--- config.mk ---
export PLATFORM = ihp-sg13g2
export DESIGN_NAME = pipe_stage_skid
export DESIGN_NICKNAME = d
export VERILOG_FILES = /design/src/rtl/pipe_stage_skid.sv
export SDC_FILE = /design/constraint.sdc
export NUM_CORES = 1
export LEC_CHECK = 0
export ABC_AREA = 1
export BUFFER_PORTS_ARGS = -buffer_cell sg13g2_buf_4
export CAP_MARGIN = 20
export CORE_ASPECT_RATIO = 0.75
export CORE_UTILIZATION = 40
export CTS_BUF_LIST = sg13g2_buf_16
export CTS_CLUSTER_DIAMETER = 120
export CTS_CLUSTER_SIZE = 8
export DETAILED_ROUTE_END_ITERATION = 10
export PLACE_DENSITY = 0.66
export SKIP_LAST_GASP = 1
export SLEW_MARGIN = 20
export SYNTH_ARGS = -nofsm -noshare
export SYNTH_HDL_FRONTEND = slang
export SYNTH_SLANG_ARGS = --single-unit
export TNS_END_PERCENT = 100
--- constraint.sdc ---
create_clock -name clk -period 1.7 [get_ports clk]
set_input_delay 0.17 -clock clk [delete_from_list [all_inputs] [get_ports clk]]
set_output_delay 0.17 -clock clk [all_outputs]
set_load 0.05 [all_outputs]
--- src/rtl/pipe_stage_skid.sv ---
// Valid/ready pipeline stage with an optional 2-entry skid buffer, synchronous flush
// and a saturating count of beats discarded by flush.
module pipe_stage_skid #(
    parameter int DATA_W         = 101,
    parameter int SKID           = 1,
    parameter int CLEAR_ON_FLUSH = 1,
    parameter int CNT_W          = 8
) (
    input  logic              clk,
    input  logic              reset_n,
    input  logic              flush,
    input  logic              in_valid,
    output logic              in_ready,
    input  logic [DATA_W-1:0] in_data,
    output logic              out_valid,
    input  logic              out_ready,
    output logic [DATA_W-1:0] out_data,
    output logic [1:0]        occupancy,
    output logic [CNT_W-1:0]  drop_count
);

    typedef enum logic [1:0] {
        ST_EMPTY = 2'd0,
        ST_ONE   = 2'd1,
        ST_FULL  = 2'd2
    } state_t;

    state_t            state_q, state_d;
    logic [DATA_W-1:0] main_q, main_d;
    logic [DATA_W-1:0] skid_q, skid_d;
    logic [CNT_W-1:0]  drop_q, drop_d;
    logic              in_ready_q, in_ready_d;
    logic              acc_s, dlv_s;

    // Adds a small increment to the drop counter, pinning at all-ones instead of wrapping.
    function automatic logic [CNT_W-1:0] sat_add(input logic [CNT_W-1:0] a, input logic [1:0] b);
        logic [CNT_W:0] sum;
        sum = {1'b0, a} + {{(CNT_W-1){1'b0}}, b};
        if (sum[CNT_W]) begin
            return {CNT_W{1'b1}};
        end else begin
            return sum[CNT_W-1:0];
        end
    endfunction

    // With SKID=0 only one entry exists, so ready must see same-cycle downstream accepts.
    assign in_ready   = (SKID != 0) ? in_ready_q : (!out_valid || out_ready);
    assign out_valid  = (state_q != ST_EMPTY);
    assign out_data   = main_q;
    assign occupancy  = state_q;
    assign drop_count = drop_q;
    assign acc_s      = in_valid && in_ready;
    assign dlv_s      = out_valid && out_ready;

    // Next-state, payload and drop-counter logic; flush overrides every transfer.
    always_comb begin
        state_d = state_q;
        main_d  = main_q;
        skid_d  = skid_q;
        drop_d  = drop_q;
        if (flush) begin
            state_d = ST_EMPTY;
            drop_d  = sat_add(drop_q, occupancy + {1'b0, acc_s});
            if (CLEAR_ON_FLUSH != 0) begin
                main_d = {DATA_W{1'b0}};
                skid_d = {DATA_W{1'b0}};
            end else begin
                main_d = main_q;
                skid_d = skid_q;
            end
        end else begin
            case (state_q)
                ST_EMPTY: begin
                    if (acc_s) begin
                        state_d = ST_ONE;
                        main_d  = in_data;
                    end else begin
                        state_d = ST_EMPTY;
                    end
                end
                ST_ONE: begin
                    if (acc_s && dlv_s) begin
                        main_d = in_data;
                    end else if (acc_s) begin
                        state_d = ST_FULL;
                        skid_d  = in_data;
                    end else if (dlv_s) begin
                        state_d = ST_EMPTY;
                    end else begin
                        state_d = ST_ONE;
                    end
                end
                ST_FULL: begin
                    if (dlv_s) begin
                        state_d = ST_ONE;
                        main_d  = skid_q;
                    end else begin
                        state_d = ST_FULL;
                    end
                end
                default: begin
                    state_d = ST_EMPTY;
                end
            endcase
        end
        in_ready_d = (state_d != ST_FULL);
    end

    // State, payload and counter registers.
    always_ff @(posedge clk or negedge reset_n) begin
        if (!reset_n) begin
            state_q    <= ST_EMPTY;
            main_q     <= {DATA_W{1'b0}};
            skid_q     <= {DATA_W{1'b0}};
            drop_q     <= {CNT_W{1'b0}};
            in_ready_q <= 1'b1;
        end else begin
            state_q    <= state_d;
            main_q     <= main_d;
            skid_q     <= skid_d;
            drop_q     <= drop_d;
            in_ready_q <= in_ready_d;
        end
    end

endmodule

==> results of run 1 <==
## Yosys cell counts, types with 2 or more instances
| master | number |
|---|---|
| a21oi_1 | 104 |
| a21oi_2 | 2 |
| buf_1 | 25 |
| buf_2 | 41 |
| buf_4 | 2 |
| dfrbpq_1 | 213 |
| inv_1 | 214 |
| nand2_1 | 220 |
| nand3_1 | 8 |
| nor2_1 | 109 |
| nor2_2 | 4 |
| nor2b_1 | 2 |
| nor3_1 | 3 |
| o21ai_1 | 202 |
| xnor2_1 | 4 |
## where the power goes
group	internal (mW)	switching, mW
Clock	2.83	1.46
Combinational	0.626	1.02
Sequential	7.21	0.145
## layer usage
metal   global-route usage  vias up  part of all wire
Metal2               0.195     3735              0.54
Metal4                   0        0             0.011
Metal5                   0        -                 0
Metal3               0.136       70              0.45
Metal1                   -     4471                 -
## cell families after synthesis
kind of cell / Yosys count / synth area share
AOI/OAI and AO/OA: 308 / 0.159
xor gates and xnor gates: 5 / 0.00411
buffers and inverters: 283 / 0.0996
DFF: 213 / 0.591
and+or+nand+nor: 349 / 0.146
## metrics by stage
step           std cells  setup slack (ns)  hold slack (ns)  power (mW)
2_1_floorplan       1158             0.505            0.267        8.28
4_1_cts             1513           0.00867           0.0886        13.4
3_3_place_gp        1476             0.204            0.277        9.05
3_5_place_dp        1479            0.0536            0.280        9.07
5_1_grt             1513           0.00183           0.0956        13.7
6_report            1513             0.161            0.115        13.3
## what timing repair did
item	4_1_cts	5_1_grt
setup buffers	0	0
gates resized for setup	0	1
setup endpoints to repair	0	8
## worst paths after layout
kind                              start      endpoint  depth (start not counted)
max                        occupancy[1]  out_data[41]                         11
max reg2reg                occupancy[1]  out_data[41]                         11
min in group asynchronous       reset_n  out_data[32]                          2
min reg2reg                  skid_q[50]    skid_q[50]                          2
min                         in_data[87]    skid_q[87]                          3
max in group asynchronous       reset_n    skid_q[31]                          4
## layout make-up
cell class	instances	area [µm²]	share of cell area
sequential	213	10400	0.450
inverter	215	1180	0.0508
multi-input combinational	662	5460	0.236
timing repair buffer	389	4580	0.198
clock buffer	33	1500	0.0646
clock inverter	1	10.9	0.000470
## worst reg2reg max path, stage by stage (launching register included)
cell      delay (ns)
dfrbpq_1        0.22
inv_1           0.08
a21oi_1         0.09
inv_1           0.07
nand3_1         0.13
nor2_2          0.10
buf_8           0.10
buf_8           0.07
buf_1           0.21
buf_1           0.19
nand2_1         0.08
o21ai_1         0.06
## state kept, by name, summed over array words and instances, names as in the netlist
register / cells
drop_count: 8
in_ready: 1
occupancy: 2
out_data: 101
skid_q: 101
==> summary.txt, run 1 <==
Status
  – Status: complete, no violations

Routing
  – Wl on Metal2: 20.3 mm
  – First-pass iteration count of the detailed router: 4
  – DRC viols: 0
  – Metal3 routed WL: around 17 mm
  – Antenna-violating nets left: 0
  – Routed WL: approximately 38 mm
  – Vias/cell: 5.47
  – Vias: slightly above 8000
  – Routed len/inst: about 25 µm
  – Initial DRC Count: just under 300
  – Wire length on Metal4: roughly 400 µm

Power and ir drop
  – Worst vdd ir: roughly 19000 µV
  – Leak Pwr: approximately 1400 nW
  – Pwr dens: 574 mW/mm²

STA
  – Worst-margin pin slew: 0.269 ns
  – Clock skew: between 0.003 and 0.004 ns
  – Final number of setup-violating endpoints: 0
  – RSZ-0062 raised after global routing: false
  – Max-slew violations: 0
  – Fin crit period: between 1.5 and 2 ns
  – Final hold vios: 0
  – Final cycle utilization of the critical path: 0.905
  – TNS Setup: 0 ns
  – Max-fanout violation count: 0
  – Rel. slew slack: 0.893
  – Fmax: around 650 MHz

Clock network
  – CTS max path bufs: 3
  – Clk pin slew, worst setup/hold paths: around 0.02 ns
  – Clock Latency Late Sink: 0.25 ns
  – Clock sinks: ~210
  – Root buffer cell: buf_16
  – Hold_buf cts: 0
  – CTS tree: built
  – Htree depth: 2
  – Inserted Clock Buffers: 32

Floorplanning
  – Die Y: ~220 µm
  – Die area: about 0.060 mm²
  – Core Rows: 47
  – N_taps: 0
  – Starting Density: 0.411
  – Core area: 0.0430 mm²
  – IO Count: 219
  – Width of the die: approximately 280 µm

Logic synthesis
  – Synthesis Warnings: 1
  – Synth Cell Area: 0.0177 mm²
  – Sequential share of the synthesized area: 0.591
  – Netlist cell types: 20
  – Post-synth top flop: dfrbpq_1
  – Cell taking the most area after synthesis: dfrbpq_1
  – Avg Cell Area, Syn: 15.2 µm²
  – Top cell type's share of synthesized area: 0.591
  – Post-Syn Instances: approximately 1200
  – #FFs+latches synth: between 200 and 250
  – Synth top area cells: dfrbpq_1, o21ai_1, nand2_1
  – Syn nets: roughly 1300

Critical path
  – Slowest CP cell: dfrbpq_1
  – Worst Path Max Fanout: 8
  – Top delay family on crit path: buffers and inverters
  – Worst path bufs/invs: 6
  – Critical Path End Type: flip-flop
  – Worst Path Required: 1.81 ns
  – Crit path DAT: between 1.5 and 2 ns
  – CP Cell Sequence: inv_1 > a21oi_1 > inv_1 > nand3_1 > nor2_2 > buf_8 > buf_8 > buf_1 > buf_1 > nand2_1 > o21ai_1
  – CP Class: flip-flop to flip-flop
  – R2R Setup Slk: 0.16 ns
  – Worst path max stage delay: roughly 0.22 ns
  – Startpoint types: flip-flop

Global route
  – Largest net degree at the start of global routing: 9
  – Vias in the first global route: roughly 8800
  – GRT Overall Usage: 0.0813
  – Total gr overflow: 0
  – Initial antenna violation count: 0
  – First-pass GRT wire length: approximately 59 mm

Placed design
  – Final Wtd Congestion: approximately 0.53
  – Placed instance area: between 0.02 and 0.025 mm²
  – HPWL after DPL: 30.2 mm
  – Port Buffers: between 200 and 250

Layout
  – Fillers: roughly 2400
  – Area Overhead vs Synth: 31.2%
  – Most common cell after layout, fill and taps aside: nand2_1
  – Post-route cell area: roughly 0.023 mm²
  – Ratio of cells with drive above 1 in the final layout: 0.188
  – Ant diodes: 0
  – Most frequent cells in the layout: nand2_1, buf_4, inv_1
  – # nets final: around 1600
  – Utilization after layout: 0.539

Flow run
  – Max-Cap Viols: 0

Worst hold path
  – Hold Crit Class: input pin to flip-flop
Power figures use the tool's default switching activity.
==> run 2: changes to the inputs <==
Settings changed: CELL_PAD_IN_SITES_DETAIL_PLACEMENT set to 1, CELL_PAD_IN_SITES_GLOBAL_PLACEMENT set to 2, CORE_UTILIZATION 40 to 38, PLACE_DENSITY 0.66 to not set, PLACE_DENSITY_LB_ADDON set to 0.08.
==> run 2 against run 1 <==
Compared with the run above: non-clock buffer count is 4 higher; setup slack improved by 0.070 ns; worst hold slack worse by 0.0050 ns; power is 0.27% higher; first-iteration DRC count is 9.1% lower; largest power group unchanged; critical path type unchanged; sequential power about the same.
==> summary.txt, run 2 (synthesis results as in run 1) <==
Status
  – Status: complete, no violations

Layout
  – Area Overhead vs Synth: 31.6%
  – Most common cell after layout, fill and taps aside: buf_4
  – Most frequent cells in the layout: buf_4, nand2_1, inv_1
  – Fillers: 3137
  – Ratio of cells with drive above 1 in the final layout: 0.191
  – Ant diodes: 0
  – # nets final: roughly 1600

Critical path
  – R2R Setup Slk: around 0.23 ns
  – Top delay family on crit path: buffers and inverters
  – CP Capture Point: out_data[91]
  – CP Class: flip-flop to flip-flop
  – Slowest CP cell: dfrbpq_1
  – Startpoint types: flip-flop
  – Worst path bufs/invs: 6
  – Reg-to-Reg Start: occupancy[0]
  – Crit path DAT: around 1.6 ns
  – Worst Path Max Fanout: 8
  – Reg2reg path depth: 10
  – Critical Path End Type: flip-flop
  – Levels on crit path: 10
  – Worst Path Required: about 1.8 ns
  – Terminus of the critical flop-to-flop path: out_data[91]
  – CP Cell Sequence: inv_1 > a21oi_1 > inv_1 > nand3_1 > nand2_2 > buf_8 > buf_8 > buf_1 > buf_4 > o21ai_1
  – Worst path max stage delay: ~0.22 ns
  – Worst Setup SP: occupancy[0]

STA
  – Rel. slew slack: 0.901
  – Clock skew: 0.00302 ns
  – Fin crit period: roughly 1.5 ns
  – Max-fanout violation count: 0
  – Final hold vios: 0
  – Fmax: about 700 MHz
  – TNS Setup: 0 ns
  – RSZ-0062 raised after global routing: false
  – Final cycle utilization of the critical path: 0.864
  – Worst-margin pin slew: between 0.2 and 0.25 ns
  – Final number of setup-violating endpoints: 0
  – Max-slew violations: 0

Power and ir drop
  – Tot Pwr: between 10 and 15 mW
  – Pwr dens: ~570 mW/mm²
  – Leak Pwr: around 1400 nW
  – Worst vdd ir: approximately 7000 µV

Routing
  – Antenna-violating nets left: 0
  – Wl on Metal2: between 20 and 25 mm
  – Wire length on Metal4: slightly below 200 µm
  – First-pass iteration count of the detailed router: 4
  – Vias/cell: 5.45
  – Routed len/inst: around 27 µm
  – Metal3 routed WL: ~19 mm
  – DRC viols: 0
  – Vias: approximately 8300
  – Initial DRC Count: between 200 and 300
  – DR top layer: Metal4
  – Routed WL: between 40 and 50 mm

Floorplanning
  – IO Count: 219
  – Die Y: about 220 µm
  – Core area: 0.0460 mm²
  – Core Rows: 49
  – N_taps: 0
  – Width of the die: about 280 µm
  – Die area: around 0.063 mm²
  – Starting Density: 0.384

Global route
  – GRT Overall Usage: 0.0864
  – Vias in the first global route: ~9300
  – Largest net degree at the start of global routing: 9
  – First-pass GRT wire length: around 64 mm
  – Initial antenna violation count: 0
  – Total gr overflow: 0

Clock network
  – Clock Latency Late Sink: about 0.25 ns
  – Clock sinks: 213
  – Hold_buf cts: 0
  – Root buffer cell: buf_16
  – Clk pin slew, worst setup/hold paths: ~0.030 ns
  – Inserted Clock Buffers: 32
  – Htree depth: 2
  – CTS max path bufs: 3
  – CTS tree: built

Flow run
  – Max-Cap Viols: 0

Placed design
  – Final Wtd Congestion: 0.527
  – HPWL after DPL: around 33 mm
  – Port Buffers: 218

Worst hold path
  – Hold Crit Class: input pin to flip-flop
[run 2: changes by cell type in the layout (fill, tap and decap cells not counted)]
| cell | previous run | this run |
|---|---|---|
| buf_1 | 148 | 147 |
| buf_4 | 219 | 225 |
| buf_8 | 9 | 8 |
| nand2_1 | 220 | 219 |
| nand2_2 | 0 | 1 |
[run 2: tightest hold or removal path, stage by stage]
cell	delay, ns
buf_4	0.06
inv_1	0.04
o21ai_1	0.06
[run 2: how the worst min path moves through the flow]
stage	from	to	slack, ns	cells after the start
floorplan	reset_n	drop_count[0]	0.27	0
global placement	skid_q[15]	skid_q[15]	0.28	2
detailed placement	skid_q[15]	skid_q[15]	0.28	2
CTS	in_data[75]	skid_q[75]	0.08	3
global route	in_data[75]	skid_q[75]	0.09	3
finish	in_data[75]	skid_q[75]	0.11	3
[run 2: through the flow]
stage	setup slack (ns)	cell area (µm²)	cells	utilization	hold slack (ns)
finish	0.231	23200	1517	0.505	0.110
global route	0.0441	23200	1517	0.505	0.0920
global placement	0.191	21700	1480	0.472	0.279
detailed placement	-0.00597	21700	1481	0.472	0.282
CTS	0.0803	23200	1515	0.505	0.0811
floorplan	0.505	17700	1158	-	0.267
[run 2: power by group]
part | internal (mW) | switching, mW | total, mW
Sequential | 7.21 | 0.146 | 7.36
Combinational | 0.632 | 1.03 | 1.66
Clock | 2.83 | 1.48 | 4.31
[run 2: timing repair]
item / CTS / global route
endpoints found under the setup margin: 8 / 39
pin swaps: 0 / 0
setup buffers: 0 / 2
resized for setup: 1 / 1
[run 2: layout make-up]
type / instances / area (µm²) / area share
Inverter: 215 / 1180 / 0.0506
Clock inverter: 1 / 10.9 / 0.000469
Clock buffer: 33 / 1500 / 0.0644
Sequential cell: 213 / 10400 / 0.449
Multi-Input combinational cell: 662 / 5470 / 0.235
Timing Repair Buffer: 393 / 4640 / 0.200
[run 2: routing by layer]
layer   vias to the layer above  track usage
Metal3                       28        0.142
Metal5                        -            0
Metal1                     4483            -
Metal2                     3763        0.210
Metal4                        0            0
